[config.mk]
export PLATFORM = asap7
export DESIGN_NAME = load_store_unit_flat
export DESIGN_NICKNAME = d
export VERILOG_FILES = /design/src/rtl/load_store_unit_if.sv /design/src/rtl/load_store_unit.sv /design/src/flat_wrapper.sv
export SDC_FILE = /design/constraint.sdc
export NUM_CORES = 1
export LEC_CHECK = 0
export BUFFER_PORTS_ARGS = -buffer_cell BUFx2_ASAP7_75t_R
export CAP_MARGIN = 20
export CORE_ASPECT_RATIO = 1.2
export CORE_MARGIN = 1
export CORE_UTILIZATION = 59
export CORNER = TC
export CTS_CLUSTER_SIZE = 12
export DETAILED_ROUTE_END_ITERATION = 16
export PLACE_DENSITY = 0.92
export SYNTH_ARGS = -nofsm -noshare
export SYNTH_HDL_FRONTEND = slang
export SYNTH_SLANG_ARGS = --single-unit
[constraint.sdc]
# times in ps, capacitances in fF
create_clock -name i_clock -period 808 [get_ports i_clock]
set_input_delay 40.4 -clock i_clock [delete_from_list [all_inputs] [get_ports i_clock]]
set_output_delay 40.4 -clock i_clock [all_outputs]
set_load 5 [all_outputs]
[src/rtl/load_store_unit_if.sv]
// Memory-side types and the execute-stage request/response bundle
// shared by the load/store unit and its requester.
package lsu_pkg;
  typedef enum logic {
    MEM_READ_EN  = 1'b0,
    MEM_WRITE_EN = 1'b1
  } mem_en_t;

  typedef struct packed {
    logic        mem_enable;
    mem_en_t     mem_en;
    logic [31:0] address;
    logic [31:0] data_in;
  } data_memory_interface_t;
endpackage

interface lsu_if;
  logic        req_valid;
  logic        req_ready;
  logic        req_write;
  logic [2:0]  req_funct3;
  logic [31:0] req_address;
  logic [31:0] req_wdata;
  logic        resp_valid;
  logic [31:0] resp_rdata;
  logic        resp_misaligned;
  logic        resp_fault;

  modport master (
    output req_valid, req_write, req_funct3,
    output req_address, req_wdata,
    input  req_ready, resp_valid, resp_rdata,
    input  resp_misaligned, resp_fault
  );

  modport slave (
    input  req_valid, req_write, req_funct3,
    input  req_address, req_wdata,
    output req_ready, resp_valid, resp_rdata,
    output resp_misaligned, resp_fault
  );
endinterface

[src/rtl/load_store_unit.sv]
// Multi-cycle RV32I load/store unit; sub-word stores are done as
// read-modify-write because data_memory only writes whole words.
module load_store_unit
  import lsu_pkg::*;
#(
  parameter int MEM_WORDS    = 256,
  parameter bit CHECK_BOUNDS = 1'b1
) (
  input  logic                   i_clock,
  input  logic                   i_reset,
  lsu_if.slave                   bus,
  output data_memory_interface_t o_mem_sig,
  input  logic [31:0]            i_mem_rdata
);

  typedef enum logic [1:0] {
    S_IDLE,
    S_READ,
    S_WRITE,
    S_RESP
  } state_t;

  localparam logic [29:0] LP_WORDS = 30'(MEM_WORDS);

  state_t      r_state;
  logic        r_write;
  logic [2:0]  r_funct3;
  logic [1:0]  r_off;
  logic [31:0] r_wdata;
  logic [31:0] r_word;
  logic [31:0] r_mem_addr;
  logic [31:0] r_rdata;
  logic        r_mis;
  logic        r_fault;

  state_t      w_next;
  logic        w_accept;
  logic        w_mis;
  logic        w_bad_f3;
  logic        w_oob;
  logic [2:0]  w_f3;
  logic [31:0] w_addr;
  logic [31:0] w_shift;
  logic [15:0] w_half;
  logic [31:0] w_load;
  logic [31:0] w_merge;

  assign w_f3     = bus.req_funct3;
  assign w_addr   = bus.req_address;
  assign w_accept = bus.req_valid && (r_state == S_IDLE);

  always_comb begin
    w_mis = 1'b0;
    if (w_f3 == 3'd2)
      w_mis = (w_addr[1:0] != 2'b00);
    else if (w_f3 == 3'd1 || (!bus.req_write && w_f3 == 3'd5))
      w_mis = w_addr[0];
  end

  assign w_bad_f3 = bus.req_write ? (w_f3 > 3'd2)
                  : (w_f3 == 3'd3 || w_f3 == 3'd6 || w_f3 == 3'd7);
  assign w_oob    = CHECK_BOUNDS && (w_addr[31:2] >= LP_WORDS);

  always_comb begin
    w_next = r_state;
    unique case (r_state)
      S_IDLE: begin
        if (w_accept) begin
          if (w_mis || w_bad_f3 || w_oob)
            w_next = S_RESP;
          else if (bus.req_write && w_f3 == 3'd2)
            w_next = S_WRITE;
          else
            w_next = S_READ;
        end
      end
      S_READ:  w_next = r_write ? S_WRITE : S_RESP;
      S_WRITE: w_next = S_RESP;
      S_RESP:  w_next = S_IDLE;
      default: w_next = S_IDLE;
    endcase
  end

  // Little-endian lane extraction straight from the memory read port
  assign w_shift = i_mem_rdata >> {r_off, 3'b000};
  assign w_half  = r_off[1] ? i_mem_rdata[31:16] : i_mem_rdata[15:0];

  always_comb begin
    w_load = i_mem_rdata;
    unique case (r_funct3)
      3'd0:    w_load = {{24{w_shift[7]}}, w_shift[7:0]};
      3'd4:    w_load = {24'd0, w_shift[7:0]};
      3'd1:    w_load = {{16{w_half[15]}}, w_half};
      3'd5:    w_load = {16'd0, w_half};
      default: w_load = i_mem_rdata;
    endcase
  end

  always_comb begin
    w_merge = r_wdata;
    unique case (r_funct3[1:0])
      2'b00: begin
        w_merge = r_word;
        w_merge[{r_off, 3'b000} +: 8] = r_wdata[7:0];
      end
      2'b01: begin
        w_merge = r_word;
        w_merge[{r_off[1], 4'b0000} +: 16] = r_wdata[15:0];
      end
      default: w_merge = r_wdata;
    endcase
  end

  always_ff @(posedge i_clock or posedge i_reset) begin
    if (i_reset) begin
      r_state    <= S_IDLE;
      r_write    <= 1'b0;
      r_funct3   <= 3'd0;
      r_off      <= 2'd0;
      r_wdata    <= 32'd0;
      r_word     <= 32'd0;
      r_mem_addr <= 32'd0;
      r_rdata    <= 32'd0;
      r_mis      <= 1'b0;
      r_fault    <= 1'b0;
    end else begin
      r_state <= w_next;
      unique case (r_state)
        S_IDLE: begin
          if (w_accept) begin
            r_write  <= bus.req_write;
            r_funct3 <= w_f3;
            r_off    <= w_addr[1:0];
            r_wdata  <= bus.req_wdata;
            if (w_next == S_RESP) begin
              r_rdata <= 32'd0;
              r_mis   <= w_mis;
              r_fault <= !w_mis;
            end else begin
              r_mem_addr <= {w_addr[31:2], 2'b00};
            end
          end
        end
        S_READ: begin
          r_word <= i_mem_rdata;
          if (!r_write) begin
            r_rdata <= w_load;
            r_mis   <= 1'b0;
            r_fault <= 1'b0;
          end
        end
        S_WRITE: begin
          r_rdata <= 32'd0;
          r_mis   <= 1'b0;
          r_fault <= 1'b0;
        end
        default: ;
      endcase
    end
  end

  // Enable is decoded from state so an async reset kills it at once
  always_comb begin
    o_mem_sig         = '0;
    o_mem_sig.address = r_mem_addr;
    unique case (r_state)
      S_READ: begin
        o_mem_sig.mem_enable = 1'b1;
      end
      S_WRITE: begin
        o_mem_sig.mem_enable = 1'b1;
        o_mem_sig.mem_en     = MEM_WRITE_EN;
        o_mem_sig.data_in    = w_merge;
      end
      default: ;
    endcase
  end

  assign bus.req_ready       = (r_state == S_IDLE);
  assign bus.resp_valid      = (r_state == S_RESP);
  assign bus.resp_rdata      = r_rdata;
  assign bus.resp_misaligned = r_mis;
  assign bus.resp_fault      = r_fault;

endmodule
[src/flat_wrapper.sv]
// flat-port wrapper written by rule: the top's interface ports become plain ports
module load_store_unit_flat import lsu_pkg::*;
#(
  parameter int MEM_WORDS    = 256,
  parameter bit CHECK_BOUNDS = 1'b1
)
  (i_clock, i_reset, o_mem_sig, i_mem_rdata, bus_req_valid, bus_req_write, bus_req_funct3, bus_req_address, bus_req_wdata, bus_req_ready, bus_resp_valid, bus_resp_rdata, bus_resp_misaligned, bus_resp_fault);
  lsu_if bus_i ();
  input  logic i_clock;
  input  logic i_reset;
  output data_memory_interface_t o_mem_sig;
  input  logic [31:0] i_mem_rdata;
  input wire logic [$bits(bus_i.req_valid)-1:0] bus_req_valid;
  input wire logic [$bits(bus_i.req_write)-1:0] bus_req_write;
  input wire logic [$bits(bus_i.req_funct3)-1:0] bus_req_funct3;
  input wire logic [$bits(bus_i.req_address)-1:0] bus_req_address;
  input wire logic [$bits(bus_i.req_wdata)-1:0] bus_req_wdata;
  output wire logic [$bits(bus_i.req_ready)-1:0] bus_req_ready;
  output wire logic [$bits(bus_i.resp_valid)-1:0] bus_resp_valid;
  output wire logic [$bits(bus_i.resp_rdata)-1:0] bus_resp_rdata;
  output wire logic [$bits(bus_i.resp_misaligned)-1:0] bus_resp_misaligned;
  output wire logic [$bits(bus_i.resp_fault)-1:0] bus_resp_fault;
  assign bus_i.req_valid = bus_req_valid;
  assign bus_i.req_write = bus_req_write;
  assign bus_i.req_funct3 = bus_req_funct3;
  assign bus_i.req_address = bus_req_address;
  assign bus_i.req_wdata = bus_req_wdata;
  assign bus_req_ready = bus_i.req_ready;
  assign bus_resp_valid = bus_i.resp_valid;
  assign bus_resp_rdata = bus_i.resp_rdata;
  assign bus_resp_misaligned = bus_i.resp_misaligned;
  assign bus_resp_fault = bus_i.resp_fault;
  load_store_unit #(.MEM_WORDS(MEM_WORDS), .CHECK_BOUNDS(CHECK_BOUNDS)) u_core (.i_clock(i_clock), .i_reset(i_reset), .bus(bus_i), .o_mem_sig(o_mem_sig), .i_mem_rdata(i_mem_rdata));
endmodule
# == Yosys cells after proc, flatten, opt, wreduce, memory -nomap -nowiden ==
# Cells that the tools add are included.
# totals
reg_bits,136
in_bits,103
out_inout_bits,102
elab_cells,83
# op_classes
n_addsub,2
magnitude_cmp,2
eq_ne,17
shifts,5
n_mux,27
bitwise,1
n_reduce_logical,19
# ops
cell,count
$mux 32,4
$pmux 32 s4,1
$pmux 32 s3,1
$bwmux 32,2
$pmux 32 s2,1
$shift 16x7->32 const A,1
$shift 8x7->32 const A,1
$shiftx 16x7->32,1
$shiftx 8x7->32,1
$shr 32x5->8,1
$ge 30x9->1 const B,1
$mux 16,1
$eq 3x3->1 const B,5
$neg 5->7,2
$mux 1,11
$pmux 2 s4,1
$eq 2x2->1 const B,3
$eq 3x1->1 const B,2
$eq 3x2->1 const B,2
$mux 2,3
$pmux 1 s3,2
$logic_or 1x1->1,5
$eq 2x1->1 const B,2
$logic_not 2->1,2
other kinds (13),17

# == Logic depth before layout (Yosys ltp) ==
# Gate-level depths: netlist (run 1).
# logic_depth
depth_word,14
mapped_depth,9
ltp_nobuf,6

# == Least setup slack after synthesis (run 1) ==
# OpenSTA, ideal clock, no wires.
# synth_timing
path_kind,reg-to-reg
start,reg u_core.r_state[0]
end,reg u_core.r_rdata[17] (netlist: u_core.bus.resp_rdata[17])
setup_ps,28.5
arrival_time_ps,287.2
required_time_ps,779.5
setup_slack_ps,492.3
stages_incl_launch_ff,9
cell_sequence,DFFASRHQNx1 -> INVx1 -> NAND2x1 -> OR3x4 -> OR3x4 -> AO21x1 -> BUFx6f -> BUFx12f -> AOI22x1
# synth_via
elab_chain_cells,7
word_cells_on_any_way,14
classes_between,eq/ne (7); mux (3); reduce/logical (4)
# synth_lines
element,line_no,source
start: declaration,load_store_unit.sv:25,state_t r_state;
start signal: assignment,load_store_unit.sv:127,r_state <= w_next;
$logic_not 2->1,"load_store_unit.sv:50, load_store_unit.sv:66, load_store_unit.sv:128",
$logic_and 1x1->1,load_store_unit.sv:50,assign w_accept = bus.req_valid && (r_state == S_IDLE);
$mux 2,load_store_unit.sv:68,if (w_accept) begin
$pmux 2 s4,load_store_unit.sv:66,unique case (r_state)
$eq 2x2->1,load_store_unit.sv:135,if (w_next == S_RESP) begin
$ne 2x1->1 (no source line),-,
$reduce_and 4->1 (no source line),-,
end signal: assignment,load_store_unit.sv:147,r_rdata <= w_load;
end: declaration,load_store_unit.sv:32,logic [31:0] r_rdata;
# Several ways; a longest one is shown, not always the timed one.
# A chain may end at the register's enable or synchronous reset.

==> impl_results.md, run 1 <==
* Status: finished, final reports clean
* CP delay by family, top: buffers and inverters
* Slew @ Worst Pin at roughly 230 ps
* FF-to-FF setup slack at 298 ps
* Post-Syn Area at approximately 110 µm²
* Post-CTS resize count at 0
* DP HPWL at 2035 µm
* Routed WL at roughly 2800 µm
* Required time worst endpoint at 768 ps
* Hold WC Path Type: in -> reg
* Max clock buf depth at 2
* Worst Hold Path Cells at 3
* Inst Count DP at ~1200
* CP Buf/Inv Count at 2
* Netlist cell types at 36
* Final setup vio count at 0
* Diode count at 0
* Primary FF master, synth: DFFASRHQNx1
* CP max-delay cell: INVx1
* Vias in the first global route at 8245
* Flops & latches, synth at between 100 and 150
* Commonest cells in the netlist: 136 x DFFASRHQNx1, 120 x NAND2x1, 105 x OA21x2
* CORE AREA at 180.3 µm²
* Die area at ~240 µm²
* Power consumption at 1.267 mW
* R2R Path End: u_core.bus.resp_rdata[22]
* Slew HR at 28.86%
* Die Y-Extent at about 17 µm
* First-pass GRT wire length at 4266 µm
* Layout Cells excl Fill at about 1300
* Worst-path clk slew at 15 ps
* PD cells at approximately 9000 mW/mm²
* NumNets Final at ~1300
* Initial DRC Count at between 200 and 250
* Clock sinks at ~140
* Cell taking the most area after synthesis: DFFASRHQNx1
* Ranking of synthesized cells by area: DFFASRHQNx1 47%, OA21x2 9.9%, NAND2x1 9.7%
* Critical Path End Type: primary output
* Routed Antenna Nets at 0
* CTS tree: built
* Achievable frequency at 1749 MHz
* Final period utilization at a little over two thirds
* Clock skew at approximately 5.2 ps
* I/O Buffers at roughly 200
* CP max stage delay at approximately 120 ps
* Crit path DAT at roughly 530 ps
* Worst IR Drop VDD at between 0.002 and 0.003 V
* DIE WIDTH at roughly 14 µm
* Aggregate global routing overflow at 0
* Area Overhead vs Synth at 31.06%
* CP Launch Type: register
* Setup TNS Final at 0 ps
* Wire length per cell at roughly 2.1 µm
* Final GP Congestion at ~0.61
* Largest net degree at the start of global routing at 75
* Post-CTS Hold Fix Bufs at between 100 and 150
* Count leader, synth: DFFASRHQNx1
* Top cell type's share of synthesized area at about 47%
* Post-DP Area at approximately 130 µm²
* RSZ-0062 raised after global routing: no
* Critical Path, Cell by Cell: INVx1 > OR3x1 > OA222x2 > OA21x2 > NOR2x1 > BUFx2
* Asr flop ratio synth at 100.0%
* Share of cells above drive strength 1 at a little under half
* Setup CP Type: reg -> out
* Utilization after layout at approximately 79%
* GRT Total Usage at between 10 and 15%
* Pre-antenna DRT Iters at 4
* Clk Tree Root Cell: BUFx4
* CTS buffer count at 17
* # rows at 54
* I/O pin cnt at 205
* Vias/cell at between 6 and 7
* Synth Warn # at 1
* DRC at 0
* Crit path setup slack, layout at approximately 240 ps
* Final Cell Area at about 140 µm²
* Reg2reg start: u_core.r_funct3[1]
* Final hold violation count at 0
* Max-cap viol count at 0
* WHS at 3.814 ps
* R2R depth at 5
* Post-CTS setup buffers at 0
* Hold Path End: u_core.r_word[7]
* Slew Limit Fails at 0
* Register area share after synthesis at 47.39%
* Min-Delay Startpoint: i_mem_rdata[7]
* Mapped Cells at about 770
* Avg Cell Area, Syn at roughly 0.14 µm²
* H-tree lvl count at 4
* Clock Latency Late Sink at roughly 84 ps
* Dpl ws at 322.2 ps
* Via count at ~9100
* Total leakage power at 104.0 nW
* Initial core utilization at 60.33%
* Fillers at between 800 and 900
* Min cycle time layout at around 570 ps
* Crit Path Max Fanout at 25
[cells by family (layout without fill, tap and decap cells)]
family | after synthesis | after routing | share of synthesized area, %
AOI/OAI and AO/OA | 240 | 240 | 24.86
buffers and inverters | 157 | 463 | 8.283
DFF | 136 | 136 | 47.39
other | 2 | 138 | 0.08042
and+or+nand+nor | 234 | 234 | 19.38
[state kept, by name (all words and copies together), names as in the netlist]
register,cells
u_core.bus.resp_fault,1
u_core.r_word,32
u_core.r_wdata,32
u_core.bus.resp_rdata,32
u_core.r_mem_addr,30
u_core.bus.resp_misaligned,1
u_core.r_off,2
u_core.r_funct3,3
u_core.r_write,1
u_core.r_state,2
[cells in the final DEF (no fill, tap or decap), types with 24 or more instances in the layout]
cell,netlist,routed
DFFASRHQNx1,136,136
OR2x2,24,24
INVx1,102,101
NAND2x1,120,120
OA21x2,105,105
AO21x1,32,32
TIEHIx1,1,136
BUFx2,42,324
AND2x2,34,34
OA211x2,29,29
[power by group]
part	total [mW]	internal, mW	switching (mW)
clock network	0.198	0.115	0.0826
logic	0.689	0.301	0.388
registers	0.380	0.299	0.0806
[worst max-delay path by stage]
stage	to	slack, ps	start	cells past startpoint
finish	o_mem_sig[28]	236	u_core.r_funct3[1]	6
floorplan	u_core.bus.resp_fault	400	i_reset	1
global placement	u_core.bus.resp_rdata[18]	327	u_core.r_funct3[1]	5
detailed placement	u_core.bus.resp_rdata[18]	322	u_core.r_funct3[1]	5
global route	o_mem_sig[28]	226	u_core.r_funct3[1]	6
CTS	o_mem_sig[28]	250	u_core.r_funct3[1]	6
[metal layers]
layer  share of wire, %  global-route usage [%]  up-vias  wire length, µm
M7                    0                       0        -                0
M6                0.036                       0        0                1
M5                  4.9                   4.876        2              138
M4                   15                   4.262      152              429
M3                   50                   28.64      905             1413
M2                   29                   30.86     4741              818
M1                    -                       -     3312                -
[layout make-up]
class	instances	area, µm²	share of cell area [%]
flip-flops and latches	136	51.55	36.16
multi-input cells	474	48.13	33.76
repair buffers	327	23.90	16.76
tie cells	138	6.036	4.234
inverters	105	4.680	3.283
clock buffers	23	4.374	3.068
well taps	108	3.149	2.209
clock inverters	8	0.7436	0.5216
[tightest hold or removal path, delay by kind of cell]
kind | cells | cell delay (ps)
buffers and inverters | 1 | 17
and+or+nand+nor | 1 | 28
AOI/OAI and AO/OA | 1 | 17
Note: power is estimated with default switching activity, not from simulation.
==> run 2: changes to the inputs <==
--- a/config.mk
+++ b/config.mk
@@ -9,11 +9,11 @@
 export CAP_MARGIN = 20
 export CORE_ASPECT_RATIO = 1.2
 export CORE_MARGIN = 1
-export CORE_UTILIZATION = 59
+export CORE_UTILIZATION = 50
 export CORNER = TC
 export CTS_CLUSTER_SIZE = 12
 export DETAILED_ROUTE_END_ITERATION = 16
-export PLACE_DENSITY = 0.92
+export PLACE_DENSITY = 0.84
 export SYNTH_ARGS = -nofsm -noshare
 export SYNTH_HDL_FRONTEND = slang
 export SYNTH_SLANG_ARGS = --single-unit
==> constraint.sdc (replaced) <==
# times in ps, capacitances in fF
create_clock -name i_clock -period 480 [get_ports i_clock]
set_input_delay 24 -clock i_clock [delete_from_list [all_inputs] [get_ports i_clock]]
set_output_delay 24 -clock i_clock [all_outputs]
set_load 5 [all_outputs]
==> impl_results.md, run 2 (synthesized netlist as in run 1, its figures left out) <==
* Status: finished, violations left
* Violated checks: hold timing
* Pre-antenna DRT Iters at 4
* Utilization after layout at a little over two thirds
* Largest net degree at the start of global routing at between 90 and 100
* Hold WC Path Type: in -> async
* DP HPWL at roughly 2100 µm
* Min cycle time layout at around 460 ps
* Die area at about 280 µm²
* RSZ-0062 raised after global routing: no
* Clock sinks at ~140
* Max-cap viol count at 0
* Global route hottest layer: M2
* Crit Path Max Fanout at 20
* Clock Latency Late Sink at around 86 ps
* Area Overhead vs Synth at 36.60%
* R2R depth at 6
* Routed WL at 3046 µm
* CP Launch Type: register
* GRT Total Usage at a little over an eighth
* M3 GRT Util at 27.61%
* NumNets Final at between 1000 and 1500
* Final setup vio count at 0
* CTS tree: built
* Power consumption at around 2.2 mW
* Final GP Congestion at 0.5836
* Worst IR Drop VDD at roughly 0.0045 V
* Diode count at 0
* Via count at roughly 9600
* Most common cell after layout, fill and taps aside: BUFx2
* Vias in the first global route at around 9000
* Critical Path Start: u_core.r_state[0]
* Post-DP Area at 129.6 µm²
* WHS at -2.522 ps
* Die Y-Extent at 18.16 µm
* Reg2reg start: u_core.r_state[0]
* Aggregate global routing overflow at 0
* Final hold violation count at 10
* Initial DRC Count at 293
* DIE WIDTH at about 15 µm
* I/O Buffers at just over 200
* Slew @ Worst Pin at ~260 ps
* Slew HR at 17.84%
* CTS buffer count at 17
* First-pass GRT wire length at roughly 4600 µm
* DRC at 0
* Setup CP Type: reg -> out
* Initial core utilization at approximately 50%
* Crit path DAT at ~430 ps
* Share of cells above drive strength 1 at between 50% and 60%
* Inst Count DP at approximately 1200
* I/O pin cnt at just over 200
* Slew Limit Fails at 0
* Routed Antenna Nets at 0
* Required time worst endpoint at roughly 460 ps
* PD cells at 14720 mW/mm²
* Achievable frequency at around 2200 MHz
* Worst-path clk slew at ~16 ps
* Post-CTS resize count at 0
* Setup TNS Final at 0 ps
* H-tree lvl count at 4
* # rows at 59
* M2 Use GR at 28.57%
* Clock skew at between 5 and 6 ps
* Layout Cells excl Fill at between 1000 and 1500
* Clk Tree Root Cell: BUFx4
* CORE AREA at 213.3 µm²
* Critical Path End Type: primary output
* Final Cell Area at about 150 µm²
* Total leakage power at 110.3 nW
* Vias/cell at 6.821
* Wire length per cell at roughly 2.2 µm
* M4 Usage GRT at 3.123%
* Commonest cells after routing, fill and taps aside: 398 x BUFx2, 136 x DFFASRHQNx1, 136 x TIEHIx1
* Max clock buf depth at 2
* Final period utilization at a little over nine tenths
-- run 2: layer usage --
metal / share of wire [%] / vias to the layer above / wire (µm)
M1: - / 3473 / -
M2: 30 / 5071 / 920
M3: 51 / 899 / 1562
M4: 13 / 169 / 403
M5: 4.9 / 4 / 149
M6: 0.066 / 2 / 2
M7: 0.23 / - / 7
-- run 2: what timing repair did --
action	in CTS	in global routing
setup buffers	0	0
endpoints found under the hold margin	194	2
hold buffers	192	2
-- run 2: final timing paths --
kind | endpoint | slack (ps)
worst max-delay path | o_mem_sig[6] | 25
worst min-delay path | u_core.r_mem_addr[29] | -3
worst max register to register | u_core.bus.resp_rdata[18] | 80
worst min register to register | u_core.bus.resp_rdata[26] | 57
max in group asynchronous | u_core.r_word[30] | 331
min in group i_clock | u_core.r_funct3[1] | 3
-- run 2: area by class of cell --
class	instances	area, µm²
flip-flops and latches	136	51.55
multi-input cells	474	48.13
well taps	118	3.441
clock inverters	12	1.152
inverters	105	4.680
repair buffers	407	29.89
fillers	1046	64.74
clock buffers	20	3.718
tie cells	138	6.036
-- run 2: power breakdown --
group / internal (mW) / leakage (nW) / switching [mW]
clock network: 0.172 / 6.88 / 0.150
registers: 0.503 / 23.8 / 0.125
logic: 0.554 / 79.7 / 0.684
total: 1.23 / 110 / 0.958
-- run 2: worst max-delay path, cell delays in order (launching register included) --
cell	delay [ps]
DFFASRHQNx1	106
NAND2x2	68
INVx1	39
BUFx3	45
OA211x2	51
BUFx2	30
-- run 2: metrics by stage --
step | setup WS (ps) | hold slack [ps]
2_1_floorplan | 88.87 | 34.04
3_3_place_gp | 98.55 | 51.15
3_5_place_dp | 93.94 | 51.32
4_1_cts | 31.72 | 0.4038
5_1_grt | 10.31 | 0.3641
6_report | 24.66 | -2.522
==> run 3: changes to the inputs <==
--- a/config.mk
+++ b/config.mk
@@ -5,15 +5,17 @@
 export SDC_FILE = /design/constraint.sdc
 export NUM_CORES = 1
 export LEC_CHECK = 0
+export ABC_AREA = 1
 export BUFFER_PORTS_ARGS = -buffer_cell BUFx2_ASAP7_75t_R
 export CAP_MARGIN = 20
 export CORE_ASPECT_RATIO = 1.2
 export CORE_MARGIN = 1
-export CORE_UTILIZATION = 50
+export CORE_UTILIZATION = 51
 export CORNER = TC
+export CTS_BUF_LIST = BUFx8_ASAP7_75t_R
 export CTS_CLUSTER_SIZE = 12
 export DETAILED_ROUTE_END_ITERATION = 16
-export PLACE_DENSITY = 0.84
+export PLACE_DENSITY = 0.85
 export SYNTH_ARGS = -nofsm -noshare
 export SYNTH_HDL_FRONTEND = slang
 export SYNTH_SLANG_ARGS = --single-unit
==> impl_results.md, run 3 <==
* Final hold violation count at 0
* CP max stage delay at ~99 ps
* Max clock buf depth at 2
* Cell taking the most area after synthesis: DFFASRHQNx1
* Primary FF master, synth: DFFASRHQNx1
* Worst IR Drop VDD at between 0.007 and 0.008 V
* Clock sinks at between 100 and 150
* Worst Hold Path Cells at 3
* Initial core utilization at around half
* FF-to-FF setup slack at roughly 44 ps
* Worst-path clk slew at 18 ps
* Crit Path Max Fanout at 22
* Routed Antenna Nets at 0
* # rows at 60
* Aggregate global routing overflow at 0
* Min-Delay Startpoint: i_mem_rdata[21]
* WHS at between 1.5 and 2 ps
* CP Buf/Inv Count at 2
* Initial DRC Count at 232
* Area taken by multi-input logic gates at 51.93 µm²
* CTS buffer count at 17
* Mapped Cells at between 800 and 900
* Ranking of synthesized cells by area: DFFASRHQNx1 45%, AO21x1 8.6%, NOR2x1 8.0%
* Fillers at between 1000 and 1500
* Min cycle time layout at about 460 ps
* Hold WC Path Type: in -> reg
* Largest net degree at the start of global routing at about 100
* Vias/cell at 6.754
* Synth Warn # at 1
* Achievable frequency at between 2000 and 2500 MHz
* Required time worst endpoint at roughly 460 ps
* Final period utilization at a little over nine tenths
* Slew Limit Fails at 0
* Area Overhead vs Synth at 32.18%
* CP delay by family, top: simple AND/OR/NAND/NOR gates
* H-tree lvl count at 4
* NumNets Final at between 1000 and 1500
* Top cell type's share of synthesized area at about 45%
* Share of cells above drive strength 1 at a little over a third
* Post-Syn Area at 114.5 µm²
* Vias in the first global route at ~9000
* Avg Cell Area, Syn at between 0.1 and 0.15 µm²
* Reg2reg start: u_core.r_state[0]
* Post-CTS setup buffers at 0
* DRC at 0
* Final setup vio count at 0
* Register area share after synthesis at a little under half
* Setup TNS Final at 0 ps
* Commonest cells after routing, fill and taps aside: 321 x BUFx2, 136 x DFFASRHQNx1, 136 x TIEHIx1
* Most common cell after layout, fill and taps aside: BUFx2
* RSZ-0062 raised after global routing: no
* Slew @ Worst Pin at between 150 and 200 ps
* Routed WL at ~3000 µm
* Count leader, synth: DFFASRHQNx1
* Critical Path End Type: primary output
* Final GP Congestion at a little under 0.6
* Flops & latches, synth at between 100 and 150
* DP HPWL at between 2000 and 2500 µm
* I/O pin cnt at just over 200
* Total leakage power at approximately 110 nW
* Max-cap viol count at 0
* Clock Latency Late Sink at roughly 64 ps
* I/O Buffers at a little over 200
* Status: finished, final reports clean
* CORE AREA at roughly 220 µm²
* CTS tree: built
* FF+latch area at 51.55 µm²
* Asr flop ratio synth at 100.0%
* Pre-antenna DRT Iters at 4
* Die Y-Extent at 18.41 µm
* Diode count at 0
* Setup CP Type: reg -> out
* Netlist cell types at 35
* Via count at ~9600
* Wire length per cell at 2.111 µm
* DIE WIDTH at between 15 and 20 µm
* Hold Path End: u_core.r_word[21]
* Clk Tree Root Cell: BUFx8
* Die area at roughly 290 µm²
* R2R depth at 10
* Clock skew at between 4 and 5 ps
* PD cells at around 14000 mW/mm²
* GRT Total Usage at 12.48%
* Dpl ws at around 63 ps
* CP Launch Type: register
* CP max-delay cell: DFFASRHQNx1
* Commonest cells in the netlist: 136 x DFFASRHQNx1, 133 x INVx1, 112 x AO21x1
* Critical Path, Cell by Cell: NAND2x1 > NOR2x1 > AO21x1 > INVx1 > NOR2x1 > OA21x2 > BUFx2
* Crit path setup slack, layout at approximately 15 ps
* R2R Path End: u_core.bus.resp_rdata[15]
* Crit path DAT at between 400 and 500 ps
* First-pass GRT wire length at ~4600 µm
* CP most frequent cell: NOR2x1
* Slew HR at roughly 40%
[run 3: changes by cell type after synthesis, moves of 21 or more]
cell / change
OR2x2: -23
OAI21x1: +41
OA211x2: -28
AO21x1: +80
AND3x1: +21
NAND2x1: -70
INVx1: +31
AOI21x1: +26
NOR2x1: +96
OA21x2: -68
[run 3: area by class of cell]
class	instances	area share, %
Clock inverter	15	2.303
Timing Repair Buffer	336	16.91
Tie cell	138	3.989
Inverter	139	4.133
Sequential cell	136	34.07
Clock buffer	17	1.966
Multi-Input combinational cell	514	34.32
Tap cell	120	2.312
[run 3: per-layer routing]
| layer | vias to the layer above | track usage (%) | routed length [µm] |
|---|---|---|---|
| M1 | 3483 | - | - |
| M2 | 4981 | 25.73 | 866 |
| M3 | 937 | 25.70 | 1496 |
| M4 | 156 | 4.828 | 446 |
| M5 | 0 | 5.240 | 177 |
| M6 | 0 | 0 | 0 |
| M7 | - | 0 | 0 |
[run 3: worst max path at each step]
stage,endpoint,from,slack [ps],cells past startpoint
finish,o_mem_sig[11],u_core.r_funct3[1],15,7
global route,o_mem_sig[11],u_core.r_funct3[1],1,7
CTS,o_mem_sig[0],u_core.r_funct3[1],20,6
detailed placement,o_mem_sig[0],u_core.r_funct3[1],63,6
global placement,o_mem_sig[0],u_core.r_funct3[1],70,6
floorplan,u_core.bus.resp_fault,i_reset,89,1
[run 3: cells by family (layout without fill, tap and decap cells)]
kind of cell,Yosys count,in the layout,synth area share [%]
AND/OR/NAND/NOR,241,241,20.10
AO/OA/AOI/OAI,273,273,25.27
other,2,138,0.07641
buffers and inverters,189,507,9.526
flip-flops,136,136,45.03
[run 3: worst reg2reg max path, stage by stage, from the launching register on]
cell and delay [ps]:
DFFASRHQNx1 77, INVx3 41, AND2x4 55, NAND2x2 24
AND2x2 27, INVx1 11, AOI21x1 18, NOR2x2 16
BUFx10 33, NAND2x1 105, OAI21x1 18
[run 3: repair_timing]
item,4_1_cts,5_1_grt
hold buffers,116,3
endpoints found under the hold margin,72,51
pin swaps,0,0
endpoints found under the setup margin,1,1
gates resized for setup,1,1
gates cloned,0,0
[run 3: per-stage QoR]
stage	cells	util [%]	instance area, µm²	power [mW]
after floorplan	977	-	120.4	1.562
after global placement	1262	61.37	135.3	1.700
after detailed placement	1262	61.37	135.3	1.713
after CTS	1410	68.14	150.2	2.039
after global routing	1415	68.64	151.3	2.118
final	1415	68.64	151.3	2.060
[run 3: power by group]
| group | internal, mW | total (mW) | switching, mW |
|---|---|---|---|
| sequential | 0.463 | 0.569 | 0.107 |
| clock | 0.144 | 0.311 | 0.167 |
| combinational | 0.441 | 1.18 | 0.738 |
